==> src/rtl/mem_stage_pkg.sv <==
`default_nettype none
// ============================================================================
// Module      : rv32i_types (package)
// Description : Shared types for the RV32I memory stage: control word,
//               load/store funct3 encodings, memory FSM states and opcodes.
//               Ports: none (package).
// Revision    : 1.0 - initial release
// ============================================================================
package rv32i_types;

    typedef logic [6:0] rv32i_opcode;

    localparam rv32i_opcode OP_LOAD  = 7'b0000011;
    localparam rv32i_opcode OP_STORE = 7'b0100011;
    localparam rv32i_opcode OP_REG   = 7'b0110011;

    typedef enum logic [2:0] {
        LB  = 3'b000,
        LH  = 3'b001,
        LW  = 3'b010,
        LBU = 3'b100,
        LHU = 3'b101
    } load_funct3_t;

    typedef enum logic [2:0] {
        SB = 3'b000,
        SH = 3'b001,
        SW = 3'b010
    } store_funct3_t;

    typedef struct packed {
        rv32i_opcode opcode;
        logic [2:0]  funct3;
        logic        mem_read;
        logic        mem_write;
        logic        load_regfile;
        logic [4:0]  rd;
    } rv32i_control_word;

    typedef enum logic [0:0] {
        IDLE = 1'b0,
        WAIT = 1'b1
    } mem_state_t;

endpackage
`default_nettype wire

==> src/rtl/mem_stage_if.sv <==
`default_nettype none
// ============================================================================
// Module      : mem_stage_if
// Description : Data-memory bus between the MEM stage (master) and memory
//               (slave).
//               data_read/data_write : request strobes (master -> slave)
//               data_addr/data_mbe/data_wdata : word address, byte enables,
//                                               lane-shifted store data
//               data_rdata/data_resp : read data and one-cycle completion
// Revision    : 1.0 - initial release
// ============================================================================
interface mem_stage_if;
    logic        data_read;
    logic        data_write;
    logic [31:0] data_addr;
    logic [3:0]  data_mbe;
    logic [31:0] data_wdata;
    logic [31:0] data_rdata;
    logic        data_resp;

    modport master (
        output data_read,
        output data_write,
        output data_addr,
        output data_mbe,
        output data_wdata,
        input  data_rdata,
        input  data_resp
    );

    modport slave (
        input  data_read,
        input  data_write,
        input  data_addr,
        input  data_mbe,
        input  data_wdata,
        output data_rdata,
        output data_resp
    );
endinterface
`default_nettype wire

==> src/rtl/mem_stage_align.sv <==
`default_nettype none
// ============================================================================
// Module      : mem_align
// Description : Combinational access-size logic for the MEM stage.
//               funct3    : access size / signedness
//               addr_lo   : low two address bits
//               rs2       : store source data
//               rdata     : memory read word
//               aligned   : access is naturally aligned
//               mbe       : byte enables for the access
//               wdata     : store data replicated onto every lane
//               load_data : extracted and extended load result
// Revision    : 1.0 - initial release
// ============================================================================
module mem_align
    import rv32i_types::*;
(
    input  logic [2:0]  funct3,
    input  logic [1:0]  addr_lo,
    input  logic [31:0] rs2,
    input  logic [31:0] rdata,
    output logic        aligned,
    output logic [3:0]  mbe,
    output logic [31:0] wdata,
    output logic [31:0] load_data
);

    logic [7:0]  w_byte;
    logic [15:0] w_half;

    // Loads and stores share the funct3[1:0] size code, so one decode
    // serves both directions.
    always_comb begin
        aligned = 1'b1;
        mbe     = 4'b0000;
        wdata   = 32'h0;
        case (funct3[1:0])
            2'b00: begin
                aligned = 1'b1;
                mbe     = 4'b0001 << addr_lo;
                wdata   = {4{rs2[7:0]}};
            end
            2'b01: begin
                aligned = ~addr_lo[0];
                mbe     = 4'b0011 << {addr_lo[1], 1'b0};
                wdata   = {2{rs2[15:0]}};
            end
            default: begin
                aligned = (addr_lo == 2'b00);
                mbe     = 4'b1111;
                wdata   = rs2;
            end
        endcase
    end

    always_comb begin
        w_byte    = rdata[{addr_lo, 3'b000} +: 8];
        w_half    = rdata[{addr_lo[1], 4'b0000} +: 16];
        load_data = rdata;
        case (load_funct3_t'(funct3))
            LB:      load_data = {{24{w_byte[7]}}, w_byte};
            LBU:     load_data = {24'h0, w_byte};
            LH:      load_data = {{16{w_half[15]}}, w_half};
            LHU:     load_data = {16'h0, w_half};
            default: load_data = rdata;
        endcase
    end

endmodule
`default_nettype wire

==> src/rtl/mem_stage.sv <==
`default_nettype none
// ============================================================================
// Module      : mem_stage
// Description : RV32I MEM pipeline stage. Issues data-memory requests, stalls
//               the front of the pipeline until the memory responds, and
//               holds the MEM/WB pipeline register and performance counters.
//               clk, rst (sync, active-low)
//               ex_mem_valid/ctrl/alu_out/rs2 : EX/MEM register contents
//               dmem                          : data-memory bus (master)
//               mem_stall                     : freeze upstream stages
//               mem_wb_*                      : MEM/WB register outputs
//               stall_cycles, mem_ops         : performance counters
// Revision    : 1.0 - initial release
// ============================================================================
module mem_stage
    import rv32i_types::*;
#(
    parameter int CNT_WIDTH = 32
) (
    input  logic                 clk,
    input  logic                 rst,
    input  logic                 ex_mem_valid,
    input  rv32i_control_word    ex_mem_ctrl,
    input  logic [31:0]          ex_mem_alu_out,
    input  logic [31:0]          ex_mem_rs2,
    mem_stage_if.master          dmem,
    output logic                 mem_stall,
    output logic                 mem_wb_valid,
    output rv32i_control_word    mem_wb_ctrl,
    output logic [31:0]          mem_wb_alu_out,
    output logic [31:0]          mem_wb_rdata,
    output logic                 mem_wb_misaligned,
    output logic [CNT_WIDTH-1:0] stall_cycles,
    output logic [CNT_WIDTH-1:0] mem_ops
);

    mem_state_t state_q, state_d;

    // Copy of the outstanding request, so the bus stays stable in WAIT.
    logic        req_read_q,  req_read_d;
    logic        req_write_q, req_write_d;
    logic [31:0] req_addr_q,  req_addr_d;
    logic [3:0]  req_mbe_q,   req_mbe_d;
    logic [31:0] req_wdata_q, req_wdata_d;

    logic              mem_wb_valid_q,      mem_wb_valid_d;
    rv32i_control_word mem_wb_ctrl_q,       mem_wb_ctrl_d;
    logic [31:0]       mem_wb_alu_out_q,    mem_wb_alu_out_d;
    logic [31:0]       mem_wb_rdata_q,      mem_wb_rdata_d;
    logic              mem_wb_misaligned_q, mem_wb_misaligned_d;

    logic [CNT_WIDTH-1:0] stall_cycles_q, stall_cycles_d;
    logic [CNT_WIDTH-1:0] mem_ops_q,      mem_ops_d;

    logic        w_aligned;
    logic [3:0]  w_mbe;
    logic [31:0] w_wdata;
    logic [31:0] w_load_data;
    logic        w_access;
    logic        w_mem_op;
    logic        w_misaligned;
    logic        w_read;
    logic        w_write;
    logic [31:0] w_addr;
    logic [3:0]  w_bus_mbe;
    logic [31:0] w_bus_wdata;
    logic        w_req;
    logic        w_done;

    mem_align u_align (
        .funct3    (ex_mem_ctrl.funct3),
        .addr_lo   (ex_mem_alu_out[1:0]),
        .rs2       (ex_mem_rs2),
        .rdata     (dmem.data_rdata),
        .aligned   (w_aligned),
        .mbe       (w_mbe),
        .wdata     (w_wdata),
        .load_data (w_load_data)
    );

    assign w_access     = ex_mem_valid & (ex_mem_ctrl.mem_read | ex_mem_ctrl.mem_write);
    assign w_mem_op     = w_access & w_aligned;
    assign w_misaligned = w_access & ~w_aligned;

    // Bus request. Forced quiet during reset so an abandoned WAIT access
    // cannot leak a strobe. Read wins if a control word ever sets both.
    always_comb begin
        w_read      = 1'b0;
        w_write     = 1'b0;
        w_addr      = 32'h0;
        w_bus_mbe   = 4'b0000;
        w_bus_wdata = 32'h0;
        if (rst) begin
            if (state_q == WAIT) begin
                w_read      = req_read_q;
                w_write     = req_write_q;
                w_addr      = req_addr_q;
                w_bus_mbe   = req_mbe_q;
                w_bus_wdata = req_wdata_q;
            end else if (w_mem_op) begin
                w_read      = ex_mem_ctrl.mem_read;
                w_write     = ~ex_mem_ctrl.mem_read & ex_mem_ctrl.mem_write;
                w_addr      = {ex_mem_alu_out[31:2], 2'b00};
                w_bus_mbe   = w_mbe;
                w_bus_wdata = w_wdata;
            end
        end
    end

    assign w_req     = w_read | w_write;
    assign w_done    = w_req & dmem.data_resp;
    assign mem_stall = w_req & ~dmem.data_resp;

    assign dmem.data_read  = w_read;
    assign dmem.data_write = w_write;
    assign dmem.data_addr  = w_addr;
    assign dmem.data_mbe   = w_bus_mbe;
    assign dmem.data_wdata = w_bus_wdata;

    always_comb begin
        state_d     = state_q;
        req_read_d  = req_read_q;
        req_write_d = req_write_q;
        req_addr_d  = req_addr_q;
        req_mbe_d   = req_mbe_q;
        req_wdata_d = req_wdata_q;
        case (state_q)
            IDLE: begin
                if (mem_stall) begin
                    state_d     = WAIT;
                    req_read_d  = w_read;
                    req_write_d = w_write;
                    req_addr_d  = w_addr;
                    req_mbe_d   = w_bus_mbe;
                    req_wdata_d = w_bus_wdata;
                end
            end
            WAIT: begin
                if (dmem.data_resp) begin
                    state_d = IDLE;
                end
            end
            default: state_d = IDLE;
        endcase
    end

    // MEM/WB takes a bubble while stalled so no consumer sees a load
    // before its data has arrived.
    always_comb begin
        mem_wb_valid_d      = 1'b0;
        mem_wb_ctrl_d       = '0;
        mem_wb_alu_out_d    = 32'h0;
        mem_wb_rdata_d      = 32'h0;
        mem_wb_misaligned_d = 1'b0;
        if (!mem_stall) begin
            mem_wb_valid_d                   = ex_mem_valid;
            mem_wb_ctrl_d                    = ex_mem_ctrl;
            mem_wb_ctrl_d.load_regfile       = ex_mem_ctrl.load_regfile & ~w_misaligned;
            mem_wb_alu_out_d                 = ex_mem_alu_out;
            mem_wb_misaligned_d              = w_misaligned;
            if (w_mem_op && ex_mem_ctrl.mem_read) begin
                mem_wb_rdata_d = w_load_data;
            end
        end
    end

    assign stall_cycles_d = stall_cycles_q + {{(CNT_WIDTH-1){1'b0}}, mem_stall};
    assign mem_ops_d      = mem_ops_q + {{(CNT_WIDTH-1){1'b0}}, w_done};

    always_ff @(posedge clk) begin
        if (!rst) begin
            state_q             <= IDLE;
            req_read_q          <= 1'b0;
            req_write_q         <= 1'b0;
            req_addr_q          <= 32'h0;
            req_mbe_q           <= 4'b0000;
            req_wdata_q         <= 32'h0;
            mem_wb_valid_q      <= 1'b0;
            mem_wb_ctrl_q       <= '0;
            mem_wb_alu_out_q    <= 32'h0;
            mem_wb_rdata_q      <= 32'h0;
            mem_wb_misaligned_q <= 1'b0;
            stall_cycles_q      <= '0;
            mem_ops_q           <= '0;
        end else begin
            state_q             <= state_d;
            req_read_q          <= req_read_d;
            req_write_q         <= req_write_d;
            req_addr_q          <= req_addr_d;
            req_mbe_q           <= req_mbe_d;
            req_wdata_q         <= req_wdata_d;
            mem_wb_valid_q      <= mem_wb_valid_d;
            mem_wb_ctrl_q       <= mem_wb_ctrl_d;
            mem_wb_alu_out_q    <= mem_wb_alu_out_d;
            mem_wb_rdata_q      <= mem_wb_rdata_d;
            mem_wb_misaligned_q <= mem_wb_misaligned_d;
            stall_cycles_q      <= stall_cycles_d;
            mem_ops_q           <= mem_ops_d;
        end
    end

    assign mem_wb_valid      = mem_wb_valid_q;
    assign mem_wb_ctrl       = mem_wb_ctrl_q;
    assign mem_wb_alu_out    = mem_wb_alu_out_q;
    assign mem_wb_rdata      = mem_wb_rdata_q;
    assign mem_wb_misaligned = mem_wb_misaligned_q;
    assign stall_cycles      = stall_cycles_q;
    assign mem_ops           = mem_ops_q;

endmodule
`default_nettype wire

==> src/flat_wrapper.sv <==
// flat-port wrapper written by rule: the top's interface ports become plain ports
module mem_stage_flat import rv32i_types::*;
#(
    parameter int CNT_WIDTH = 32
)
  (clk, rst, ex_mem_valid, ex_mem_ctrl, ex_mem_alu_out, ex_mem_rs2, mem_stall, mem_wb_valid, mem_wb_ctrl, mem_wb_alu_out, mem_wb_rdata, mem_wb_misaligned, stall_cycles, mem_ops, dmem_data_read, dmem_data_write, dmem_data_addr, dmem_data_mbe, dmem_data_wdata, dmem_data_rdata, dmem_data_resp);
  mem_stage_if dmem_i ();
  input  logic clk;
  input  logic rst;
  input  logic ex_mem_valid;
  input  rv32i_control_word ex_mem_ctrl;
  input  logic [31:0] ex_mem_alu_out;
  input  logic [31:0] ex_mem_rs2;
  output logic mem_stall;
  output logic mem_wb_valid;
  output rv32i_control_word mem_wb_ctrl;
  output logic [31:0] mem_wb_alu_out;
  output logic [31:0] mem_wb_rdata;
  output logic mem_wb_misaligned;
  output logic [CNT_WIDTH-1:0] stall_cycles;
  output logic [CNT_WIDTH-1:0] mem_ops;
  output wire logic [$bits(dmem_i.data_read)-1:0] dmem_data_read;
  output wire logic [$bits(dmem_i.data_write)-1:0] dmem_data_write;
  output wire logic [$bits(dmem_i.data_addr)-1:0] dmem_data_addr;
  output wire logic [$bits(dmem_i.data_mbe)-1:0] dmem_data_mbe;
  output wire logic [$bits(dmem_i.data_wdata)-1:0] dmem_data_wdata;
  input wire logic [$bits(dmem_i.data_rdata)-1:0] dmem_data_rdata;
  input wire logic [$bits(dmem_i.data_resp)-1:0] dmem_data_resp;
  assign dmem_data_read = dmem_i.data_read;
  assign dmem_data_write = dmem_i.data_write;
  assign dmem_data_addr = dmem_i.data_addr;
  assign dmem_data_mbe = dmem_i.data_mbe;
  assign dmem_data_wdata = dmem_i.data_wdata;
  assign dmem_i.data_rdata = dmem_data_rdata;
  assign dmem_i.data_resp = dmem_data_resp;
  mem_stage #(.CNT_WIDTH(CNT_WIDTH)) u_core (.clk(clk), .rst(rst), .ex_mem_valid(ex_mem_valid), .ex_mem_ctrl(ex_mem_ctrl), .ex_mem_alu_out(ex_mem_alu_out), .ex_mem_rs2(ex_mem_rs2), .dmem(dmem_i), .mem_stall(mem_stall), .mem_wb_valid(mem_wb_valid), .mem_wb_ctrl(mem_wb_ctrl), .mem_wb_alu_out(mem_wb_alu_out), .mem_wb_rdata(mem_wb_rdata), .mem_wb_misaligned(mem_wb_misaligned), .stall_cycles(stall_cycles), .mem_ops(mem_ops));
endmodule
==> config.mk <==
export PLATFORM = ihp-sg13g2
export DESIGN_NAME = mem_stage_flat
export DESIGN_NICKNAME = d
export VERILOG_FILES = /design/src/rtl/mem_stage_pkg.sv /design/src/rtl/mem_stage_if.sv /design/src/rtl/mem_stage_align.sv /design/src/rtl/mem_stage.sv /design/src/flat_wrapper.sv
export SDC_FILE = /design/constraint.sdc
export NUM_CORES = 1
export LEC_CHECK = 0
export BUFFER_PORTS_ARGS = -buffer_cell sg13g2_buf_4
export CORE_MARGIN = 20
export CORE_UTILIZATION = 54
export CTS_BUF_LIST = sg13g2_buf_8
export DETAILED_ROUTE_END_ITERATION = 10
export PLACE_DENSITY_LB_ADDON = 0.15
export SLEW_MARGIN = 10
export SYNTH_ARGS = -nofsm -noshare
export SYNTH_HDL_FRONTEND = slang
export SYNTH_SLANG_ARGS = --single-unit
==> constraint.sdc <==
create_clock -name clk -period 1.6 [get_ports clk]
set_input_delay 0.32 -clock clk [delete_from_list [all_inputs] [get_ports clk]]
set_output_delay 0.32 -clock clk [all_outputs]
set_load 0.01 [all_outputs]
### After elaboration in Yosys (flattened, before gate mapping)

Index checks and enable logic that the tools add are counted.
Widths: inputs -> output; s select.

| storage, ports and cells | value |
|---|---|
| flip-flop bits (word level) | 219 |
| latch bits | 0 |
| memory bits (read-only) | 0 |
| input port bits | 118 |
| bits in writable memories | 0 |
| memories | 0 |

| cells by class | value |
|---|---|
| $add $sub $neg | 2 |
| magnitude comparators | 0 |
| muxes and demuxes | 22 |
| shift operators | 4 |
| multipliers | 0 |
| divide/modulo/power cells | 0 |
| reduce and logical (&&, ||, !) cells | 7 |
| eq/ne operators | 4 |
| bitwise gates (word level) | 17 |

Operator list:

| operator | count |
|---|---|
| $mux 32 | 6 |
| $pmux 32 s4 | 1 |
| $add 32x1->32 | 2 |
| $pmux 32 s2 | 1 |
| $shiftx 32x6->16 | 1 |
| $shiftx 32x6->8 | 1 |
| $mux 4 | 3 |
| $mux 1 | 8 |
| $not 1->1 | 8 |
| $pmux 4 s2 | 1 |
| $and 1x1->1 | 7 |
| $eq 3x3->1 const B | 2 |
| $logic_not 2->1 | 2 |
| $pmux 1 s2 | 2 |
| $shl 1x2->4 const A | 1 |
| $shl 2x2->4 const A | 1 |
| $eq 3x1->1 const B | 1 |
| $logic_not 3->1 | 1 |
| $reduce_or 3->1 | 1 |
| $eq 2x1->1 const B | 1 |
| $or 1x1->1 | 2 |
| $reduce_and 2->1 | 1 |
| $reduce_or 2->1 | 1 |
| $logic_and 1x1->1 | 1 |

### Longest topological paths before layout

Gate-level depths: netlist (run 1).

| depth | value |
|---|---|
| depth after elaboration | 10 |
| gate-level depth with buffers | 12 |

### Hierarchy

A second synthesis (run 1) with hierarchy kept.

| second synthesis, totals | value |
|---|---|
| cell total of the unflattened synthesis | 1391 |
| area, all modules | 21935.4 um^2 |

Modules (own cells, without submodules):

| module | area each (um^2) | sequential area each (um^2) | cells an instance | instances |
|---|---|---|---|---|
| mem_stage | 19931.2 | 10728.5 | 1195 | 1 |
| mem_align | 2004.2 | 0.0 | 196 | 1 |

### Worst setup path before layout (run 1)

Ideal clock, no wire load.

| path | value |
|---|---|
| kind | in2out |
| from | in ex_mem_ctrl[6] in the netlist's numbering |
| to | out dmem_data_mbe[0] |
| cell stages on the path | 8 |
| required time | 1.280 ns |
| path slack | 0.188 ns |
| arrival time | 1.092 ns |
| cell sequence | o21ai_1 -> or2_1 -> buf_4 -> nor2_1 -> buf_2 -> buf_1 -> a22oi_1 -> inv_1 |

| between the ends | value |
|---|---|
| word-level cells in the longest chain between the ends | 6 |

Ends and longest elaborated chain:

| what | line | RTL |
|---|---|---|
| from (decl) | flat_wrapper.sv:11 | `input rv32i_control_word ex_mem_ctrl;` |
| $or 1x1->1 | mem_stage.sv:81 | `assign w_access = ex_mem_valid & (ex_mem_ctrl.mem_read \| ex_mem_ctrl.mem_write);` |
| $and 1x1->1 | mem_stage.sv:81 |  |
| $and 1x1->1 | mem_stage.sv:82 | `assign w_mem_op = w_access & w_aligned;` |
| $mux 4 | mem_stage.sv:100 | `end else if (w_mem_op) begin` |
| $mux 4 | mem_stage.sv:94 | `if (state_q == WAIT) begin` |
| $mux 4 | mem_stage.sv:93 | `if (rst) begin` |
| to (decl) | flat_wrapper.sv:25 | `output wire logic [$bits(dmem_i.data_mbe)-1:0] dmem_data_mbe;` |

Every way passes these cells.

### Worst setup path in the final report (run 1)

| path | value |
|---|---|
| from | reg u_core.state_q |
| to | out dmem_data_addr[22] |

| between the ends | value |
|---|---|
| word-level cells in the longest chain between the ends | 2 |

Ends and longest elaborated chain:

| what | line | RTL |
|---|---|---|
| from (decl) | mem_stage.sv:37 | `mem_state_t state_q, state_d;` |
| from (signal assigned) | mem_stage.sv:186 | `state_q <= state_d;` |
| $mux 32 | mem_stage.sv:94 |  |
| $mux 32 | mem_stage.sv:93 |  |
| to (decl) | flat_wrapper.sv:24 | `output wire logic [$bits(dmem_i.data_addr)-1:0] dmem_data_addr;` |

Every way passes these cells.

==> results of run 1 <==
==> critical path: stages, from the launching register on <==
cell	delay, ps
dfrbpq_2	200
nand2b_2	120
or2_1	140
nor2_2	90
buf_8	110
buf_16	80
buf_16	70
a22oi_1	90
inv_1	100
buf_8	90
==> per-layer routing <==
layer	GRT usage, %	routed length, um	vias to the layer above
Metal5	0	0	-
Metal4	0.3409	1611	0
Metal3	17.94	21030	228
Metal2	31.08	27340	4493
Metal1	-	-	5203
==> layout by cell type, fill, tap and decap left out, types with 25 or more instances in the layout <==
cell type / instances
a21oi_1: 80
a21oi_2: 25
a22oi_1: 70
and2_1: 64
buf_1: 97
buf_2: 26
buf_4: 333
buf_8: 74
dfrbpq_1: 218
inv_1: 67
nand2_1: 141
nand3_1: 42
nor2_1: 94
nor3_1: 29
o21ai_1: 49
tiehi: 219
xnor2_1: 30
==> cells by family after synthesis <==
| logic type | share of synthesized area [%] |
|---|---|
| muxes | 1.846 |
| other | 0.03674 |
| buffers and inverters | 7.229 |
| AOI/OAI and AO/OA | 12.35 |
| and+or+nand+nor | 20.77 |
| DFF | 54.31 |
| xor gates and xnor gates | 3.454 |
==> stage by stage <==
step	hold WS (ps)	TNS, ps	area (sq um)	setup slack [ps]	cells
final	197.5	-239.0	27970	-77.18	1823
after global routing	169.3	-3830	27970	-147.9	1823
after CTS	180.4	-789.4	27780	-40.21	1815
after detailed placement	276.8	-339.2	26740	-42.78	1774
after global placement	266.6	0	26740	9.272	1774
after floorplan	257.7	0	21340	188.4	1390
==> layout make-up <==
class	instances	area share [%]
Clock buffer	33	2.783
Multi-Input combinational cell	780	27.27
Clock inverter	1	0.03893
Inverter	72	1.434
Timing Repair Buffer	499	24.43
Sequential cell	219	38.37
Tie cell	219	5.683
==> power breakdown <==
group          switching [W]  internal (W)  total, W
clock                0.00132       0.00153   0.00285
combinational       0.000495      0.000484  0.000979
sequential         0.0000313       0.00754   0.00758
==> registers in the layout (all words and copies together) (netlist names) <==
| signal | flops |
|---|---|
| u_core.req_addr_q | 32 |
| u_core.mem_wb_misaligned | 1 |
| u_core.req_read_q | 1 |
| u_core.mem_wb_rdata | 32 |
| u_core.mem_wb_ctrl | 18 |
| u_core.req_write_q | 1 |
| u_core.state_q | 1 |
| u_core.stall_cycles | 32 |
| u_core.req_mbe_q | 4 |
| u_core.req_wdata_q | 32 |
| u_core.mem_ops | 32 |
| u_core.mem_wb_valid | 1 |
| u_core.mem_wb_alu_out | 32 |
==> what timing repair did <==
action,CTS,global route
setup buffers,7,8
resized for setup,22,27
pin swaps,19,21
endpoints found under the setup margin,65,83
==> path summary, 6_finish.rpt <==
path / start / end / slack (ps)
hold reg to reg: u_core.req_addr_q[0] / u_core.req_addr_q[0] / 280
setup reg to reg: u_core.state_q / u_core.stall_cycles[9] / 70
setup / recovery: u_core.state_q / dmem_data_addr[22] / -80
hold / removal: ex_mem_ctrl[0] / u_core.mem_wb_ctrl[0] / 200
==> flow_metrics.tcl, run 1 <==
set metrics [dict create \
    peakVddDrop_mv 7.922 \
    critPathRequiredTime_ps 1280 \
    routed_wl_um 49980 \
    htree_levels 2 \
    antenna_found_initial 0 \
    cts.sinks 219 \
    grt_use_total_pct 11.97 \
    final.fill_count 1421 \
    hold_viol 0 \
    synth.top_cell.area_share_pct 54.31 \
    syn_inst 1172 \
    dp.final_hpwl_um 41010 \
    dieArea_sq_um 53490 \
    core_area_sq_um 35380 \
    grt_pass1_wl_um 74540 \
    synth_seq_cells 219 \
    r2r_cells 9 \
    rsz0062_at_grt "yes" \
    slew_headroom_pct 87.89 \
    clk_latency_ps 270 \
    min_path_cells 2 \
    nWellTaps 0 \
    multi_input_area_sq_um 7626 \
    status "finished with violations" \
    area_growth_pct 41.57 \
    first_global_vias 9971 \
    vias 9924 \
    worstMarginPinSlew_ps 303.7 \
    numCtsBuffers 33 \
    seq_area_frac_synth_pct 54.31 \
    synth_cell_type_count 36 \
    antenna_left 0 \
    worst_slack_ps -77.18 \
    drcViolationCount 0 \
    drv_fanout 0 \
    synth_warnings 1 \
    grt-ovfl-total 0 \
    grt_max_degree 9 \
    drive_gt1_share_pct 26.77 \
    place_congestion 0.6324 \
    cts_hold_buf 0 \
    total_power_w 0.01141 \
    min_period_ps 1677 \
    yosys-top-cells-area "dfrbpq_1 (54%), nand2_1 (5.3%), a22oi_1 (3.8%), a21oi_1 (3.7%), nor2_1 (3.6%)" \
    arrival_ps 1360 \
    first_pass_iters 5 \
    diodes 0 \
    drtIter0Drc 581 \
    maxCapViolCount 0 \
    synth_common_cells "dfrbpq_1 (219), nand2_1 (143), nor2_1 (97)" \
    violations "setup timing" \
    ios 337 \
    yosys.cell_count.top_type "dfrbpq_1" \
    fin_nets 1942 \
    die_x_um 231.3 \
    cp-start-kind "flop" \
    finalMaxSlewViolations 0 \
    post-route-util_pct 79.04 \
    start_util_pct 55.83 \
    synth.avg_cell_area_sq_um 16.86 \
    critPathKind "reg -> out" \
    hold_class "in -> reg" \
    port_buffers 336 \
    cts_tree "built" \
    setup_viol 16 \
    crit_fanout 8 \
    clockBufferDepth 3 \
    synthesis.area_sq_um 19760 \
    p_leak_nw 696.3 \
    yosysTopAreaCell "dfrbpq_1" \
    period_share_pct 104.8 \
    clkTransAtPathRegs_ps 30 \
    ctsRootBufferMaster "buf_8" \
    vias_per_cell 5.444 \
    fp.dieH_um 231.3 \
    rows 49 \
    powerDensity_nw_per_um2 407.8 \
    worst_setup_path_end_kind "primary output" \
    yosys_most_used_dff "dfrbpq_1" \
    avgRoutedWirePerCell_um 27.42 \
    max_freq_ghz 0.5962 \
    regArea_sq_um 10730 \
    skew_ps 7.532 \
]
No activity file was read; power rests on OpenSTA's default activity.
==> run 2, diff against run 1 <==
--- a/config.mk
+++ b/config.mk
@@ -5,9 +5,11 @@
 export SDC_FILE = /design/constraint.sdc
 export NUM_CORES = 1
 export LEC_CHECK = 0
+export ABC_AREA = 1
 export BUFFER_PORTS_ARGS = -buffer_cell sg13g2_buf_4
+export CAP_MARGIN = 20
 export CORE_MARGIN = 20
-export CORE_UTILIZATION = 54
+export CORE_UTILIZATION = 53
 export CTS_BUF_LIST = sg13g2_buf_8
 export DETAILED_ROUTE_END_ITERATION = 10
 export PLACE_DENSITY_LB_ADDON = 0.15
==> constraint.sdc (replaced) <==
create_clock -name clk -period 1.6 [get_ports clk]
set_input_delay 0.32 -clock clk [delete_from_list [all_inputs] [get_ports clk]]
set_output_delay 0.32 -clock clk [all_outputs]
set_load 0.02 [all_outputs]
==> run 2 against run 1 <==
Effect of this change:
- the flow still finishes with violations (setup timing)
- core utilization increased by 8.2 points
- clock skew up 10 ps
- flip-flop and latch count stayed put
- register-to-register slack worse by 1200 ps
- clock power increased by 4%
- critical path type is now in -> reg
- largest power group unchanged
- highest routed layer is now Metal5
==> flow_metrics.tcl, run 2 <==
set metrics [dict create \
    regArea_sq_um 10730 \
    drt-metal2-wl_um 32790 \
    first_global_vias 10922 \
    grt-ovfl-total 0 \
    final_common_cell "buf_4" \
    worstMarginPinSlew_ps 256.8 \
    slew_headroom_pct 89.76 \
    powerDensity_nw_per_um2 394.7 \
    ctsRootBufferMaster "buf_8" \
    start_util_pct 54.64 \
    clockBufferDepth 3 \
    vias_per_cell 5.908 \
    numCtsBuffers 33 \
    drive_gt1_share_pct 30.26 \
    startpoint "ex_mem_ctrl[6]" \
    cp-start-kind "input port" \
    worst_setup_path_end_kind "flop" \
    hold_viol 0 \
    grt_use_total_pct 13.54 \
    nWellTaps 0 \
    antenna_found_initial 0 \
    final_cell_mix "buf_4 (341), buf_1 (256), tiehi (219), dfrbpq_1 (218), inv_1 (172)" \
    synthesis.area_sq_um 18470 \
    rows 48 \
    synth_cell_type_count 29 \
    routed_wl_um 63510 \
    critPathKind "in -> reg" \
    yosys-top-cells-area "dfrbpq_1 (58%), o21ai_1 (5.9%), nor2_1 (5.7%), inv_1 (5.4%), a21oi_1 (5.2%)" \
    hold_class "in -> reg" \
    min_period_ps 2795 \
    clkTransAtPathRegs_ps 40 \
    arrival_ps 2930 \
    syn_inst 1166 \
    yosys_most_used_dff "dfrbpq_1" \
    clockPowerShare_pct 25.4 \
    switchingPower_w 0.002063 \
    p_sw_share_pct 17.72 \
    die_x_um 226.7 \
    max_freq_ghz 0.3577 \
    maxCapViolCount 0 \
    synth.top_cell.area_share_pct 58.11 \
    core_area_sq_um 33790 \
    cts_hold_buf 0 \
    critPathRequiredTime_ps 1730 \
    power_frac_seq_pct 65.2 \
    cts.sinks 219 \
    fin_nets 2168 \
    p_int_w 0.009579 \
    violations "setup timing" \
    seq_area_frac_synth_pct 58.11 \
    synth_seq_cells 219 \
    combinationalPowerShare_pct 9.5 \
    final.fill_count 1017 \
    synth_warnings 1 \
    metal4_wirelength_um 6582 \
    cts_tree "built" \
    clk_latency_ps 280 \
    place_congestion 0.5986 \
    synth.avg_cell_area_sq_um 15.84 \
    area_growth_pct 59.72 \
    wl_metal3_um 24100 \
    dp.final_hpwl_um 40330 \
    dieArea_sq_um 51370 \
    period_share_pct 174.7 \
    worst_slack_ps -1195 \
    fp.dieH_um 226.7 \
    reg2reg_from "u_core.state_q" \
    peakVddDrop_mv 4.801 \
    drcViolationCount 0 \
    finalMaxSlewViolations 0 \
    rsz0062_at_grt "yes" \
    drv_fanout 0 \
    yosysTopAreaCell "dfrbpq_1" \
    status "finished with violations" \
    drtIter0Drc 1113 \
    grt_pass1_wl_um 80320 \
    multi_input_area_sq_um 6695 \
    pre_cts_slack_ps -1074 \
    setup_viol 164 \
    grt_max_degree 9 \
    hp-start "ex_mem_ctrl[3]" \
    skew_ps 17.85 \
    synth_common_cells "dfrbpq_1 (219), inv_1 (183), nor2_1 (145)" \
    port_buffers 336 \
    p_leak_nw 568.8 \
    yosys.cell_count.top_type "dfrbpq_1" \
    ios 337 \
    fin_hold_ws_ps 202.8 \
    diodes 0 \
    htree_levels 2 \
    vias 12105 \
    avgRoutedWirePerCell_um 31.00 \
    crit_fanout 4 \
    antenna_left 0 \
    first_pass_iters 5 \
]
-- run 2: final cells by class --
type	count	area share (%)
clock buffers	33	2.639
tie cells	219	5.389
multi-input cells	692	22.70
inverters	186	3.703
flip-flops and latches	219	36.38
clock inverters	1	0.03691
repair buffers	699	29.15
-- run 2: cells by family (layout without fill, tap and decap cells) --
logic type      after synthesis  after routing  synth area share, %
simple gates                405            405                18.18
compound gates              285            285                14.81
buf+inv                     254            919                8.667
flops                       219            219                58.11
mux                           2              2               0.1965
other cells                   1            219              0.03931
-- run 2: power groups by stage --
stage	sequential, W	clock, W	combinational [W]
3_3_place_gp	0.00766	0	0.000892
2_1_floorplan	0.00770	0	0.000368
4_1_cts	0.00759	0.00287	0.000967
3_5_place_dp	0.00766	0	0.000910
6_report	0.00759	0.00295	0.00110
5_1_grt	0.00759	0.00312	0.00118
-- run 2: final timing paths --
kind,to,slack [ps],depth (start not counted)
worst min-delay path,u_core.mem_wb_ctrl[3],200,2
worst min register to register,u_core.req_addr_q[0],280,2
worst max register to register,u_core.stall_cycles[29],-1160,20
worst max-delay path,u_core.stall_cycles[29],-1200,23
-- run 2: worst max-delay path: stages --
cell and delay [ps]:
buf_16 50, nor2_2 30, nor2_2 70, buf_1 110, nand3_1 180, nor2b_2 90
nor2b_2 50, nand2_2 60, nand4_1 150, nor3_2 110, nand4_1 120, buf_2 110
nor3_2 130, nand4_1 160, buf_2 130, nor3_2 90, nand4_1 210, nor3_2 120
nand3_1 130, nor3_2 170, nand2_1 120, nand2b_1 70, nor2b_1 120
-- run 2: layer usage --
metal	up-vias	track usage [%]	share of wire [%]
Metal1	5533	-	-
Metal5	-	0	0.065
Metal2	5729	35.89	52
Metal3	831	19.43	38
Metal4	12	0.8224	10
-- run 2: what timing repair did --
item | in CTS | in global routing
setup endpoints to repair | 114 | 252
setup buffers | 131 | 42
resized for setup | 70 | 163
cloned | 0 | 0
pin swaps | 32 | 28
-- run 2: per-stage QoR --
stage,util [%],area [sq um],cells,TNS [ps],total power [W]
floorplan,-,20180,1384,-29050,0.008069
global placement,79.15,26740,1920,-48810,0.008548
detailed placement,79.15,26740,1920,-61100,0.008570
CTS,85.07,28750,2074,-61360,0.01142
global route,87.28,29490,2049,-70830,0.01189
finish,87.28,29490,2049,-56390,0.01164
==> run 3, diff against run 2 <==
--- a/config.mk
+++ b/config.mk
@@ -13,6 +13,8 @@
 export CTS_BUF_LIST = sg13g2_buf_8
 export DETAILED_ROUTE_END_ITERATION = 10
 export PLACE_DENSITY_LB_ADDON = 0.15
+export RECOVER_POWER = 100
+export SETUP_SLACK_MARGIN = 0.05
 export SLEW_MARGIN = 10
 export SYNTH_ARGS = -nofsm -noshare
 export SYNTH_HDL_FRONTEND = slang
==> run 3 against run 2 <==
Effect of this change:
- the run still ends with setup timing unresolved
- final cell count rose by 1.4%
- critical path type is now reg -> reg
- sequential share of layout area grew 0.70 points
- clock power is 1% lower
- sequential power barely moved
- critical path depth shrank 3
==> flow_metrics.tcl, run 3 (synthesis gave the netlist of run 2 again) <==
set metrics [dict create \
    htree_levels 2 \
    place_congestion 0.6129 \
    vias 11552 \
    routed_wl_um 57910 \
    switchingPower_w 0.001985 \
    power_frac_seq_pct 65.9 \
    crit_fanout 4 \
    final_common_cell "buf_1" \
    max_freq_ghz 0.3879 \
    worstMarginPinSlew_ps 364.7 \
    fin_nets 2197 \
    first_pass_iters 4 \
    cp-start-kind "flop" \
    first_global_vias 11150 \
    core_area_sq_um 33790 \
    nWellTaps 0 \
    fp.dieH_um 226.7 \
    avgRoutedWirePerCell_um 27.87 \
    placed_cell_area_sq_um 26710 \
    start_util_pct 54.64 \
    worst_setup_path_end_kind "flop" \
    violations "setup timing" \
    hold_class "in -> reg" \
    cts_hold_buf 0 \
    cts.sinks 219 \
    r2r_cells 20 \
    combinationalPowerShare_pct 8.8 \
    ios 337 \
    startpoint "u_core.state_q" \
    r2r_end "u_core.mem_ops[30]" \
    clockPowerShare_pct 25.3 \
    arrival_ps 2730 \
    endpoint "u_core.mem_ops[30]" \
    p_leak_nw 575.9 \
    period_share_pct 161.1 \
    drcViolationCount 0 \
    critPathKind "reg -> reg" \
    skew_ps 7.606 \
    clockBufferDepth 3 \
    maxCapViolCount 0 \
    dp.final_hpwl_um 40340 \
    slew_headroom_pct 85.46 \
    status "finished with violations" \
    numCtsBuffers 33 \
    critPathRequiredTime_ps 1750 \
    rsz0062_at_grt "yes" \
    p_sw_share_pct 17.25 \
    area_growth_pct 56.71 \
    worst_slack_ps -977.8 \
    hold_viol 0 \
    drv_fanout 0 \
    grt_use_total_pct 13.96 \
    antenna_left 0 \
    powerDensity_nw_per_um2 397.7 \
    setup_viol 120 \
    vias_per_cell 5.559 \
    clk_latency_ps 280 \
    final.fill_count 1102 \
    grt_max_degree 9 \
    diodes 0 \
    antenna_found_initial 0 \
    drive_gt1_share_pct 25.17 \
    grt-ovfl-total 0 \
    reg2reg_from "u_core.state_q" \
    rows 48 \
    dieArea_sq_um 51370 \
    ctsRootBufferMaster "buf_8" \
    grt_pass1_wl_um 82540 \
    p_int_w 0.009521 \
    setup_tns_ps -34900 \
    drtIter0Drc 788 \
    peakVddDrop_mv 12.16 \
    stdcell_area_sq_um 28940 \
    min_period_ps 2578 \
    finalMaxSlewViolations 0 \
    die_x_um 226.7 \
    r2r_slack_ps -980 \
    clkTransAtPathRegs_ps 30 \
    cts_tree "built" \
    port_buffers 336 \
    final_cell_mix "buf_1 (379), buf_4 (246), tiehi (219), dfrbpq_1 (218), inv_1 (164)" \
]
## run 3: cell types whose count changed in the layout (fill, tap and decap cells not counted), sizes merged
cell and delta:
buf +29
## run 3: final cells by class
cell class	instances	area (sq um)	share of cell area (%)
clock buffers	33	778.4	2.690
clock inverters	1	10.89	0.03762
inverters	186	1103	3.812
multi-input cells	692	6633	22.92
flip-flops and latches	219	10730	37.08
tie cells	219	1589	5.493
repair buffers	728	8090	27.96
## run 3: worst min path at each step
stage	start	to	slack [ps]	cells past startpoint
floorplan	u_core.req_addr_q[0]	u_core.req_addr_q[0]	260	2
global placement	u_core.req_addr_q[1]	u_core.req_addr_q[1]	270	2
detailed placement	u_core.req_addr_q[1]	u_core.req_addr_q[1]	270	2
CTS	ex_mem_ctrl[0]	u_core.mem_wb_ctrl[0]	180	2
global route	ex_mem_ctrl[13]	u_core.mem_wb_ctrl[13]	170	2
finish	ex_mem_ctrl[1]	u_core.mem_wb_ctrl[1]	200	2
## run 3: repair_timing
action                     CTS  global route
pin swaps                   61            36
setup buffers              139            26
resized for setup          101           117
setup endpoints to repair  110           206
## run 3: critical path, cell delays in order (launching register included)
cell      delay, ps
dfrbpq_2        190
nor2_2           80
nand3_1         180
nor2b_2          90
nor2b_2          50
nand2_2          70
nand4_1         150
nor3_2          120
nand4_1         160
nor3_2          130
nand4_1         120
buf_2           120
nor3_2          110
nand4_1         160
nor3_2          120
nand3_1         100
buf_4           110
nor3_2          150
nand2_2          90
nand2b_1         60
nor2b_2         100
## run 3: metrics by stage
stage | worst slack, ps | cells | hold WS (ps) | power [W] | util (%)
floorplan | -1107 | 1384 | 258.9 | 0.008071 | -
global placement | -968.7 | 1923 | 268.4 | 0.008548 | 79.05
detailed placement | -1095 | 1923 | 273.7 | 0.008570 | 79.05
CTS | -753.5 | 2088 | 180.7 | 0.01147 | 85.98
global route | -1187 | 2078 | 166.1 | 0.01176 | 85.63
finish | -977.8 | 2078 | 197.6 | 0.01151 | 85.63
## run 3: power by group through the flow
stage               clock network, W  registers, W  logic, W
CTS                          0.00288       0.00759  0.000996
finish                       0.00291       0.00759   0.00101
global route                 0.00309       0.00759   0.00109
global placement                   0       0.00766  0.000891
floorplan                          0       0.00770  0.000370
detailed placement                 0       0.00766  0.000909
## run 3: metal layers
layer | global-route usage [%] | vias to the layer above | wire [um]
Metal1 | - | 5592 | -
Metal2 | 36.57 | 5382 | 30750
Metal3 | 20.23 | 570 | 23290
Metal4 | 0.9509 | 8 | 3801
Metal5 | 0.05401 | - | 72
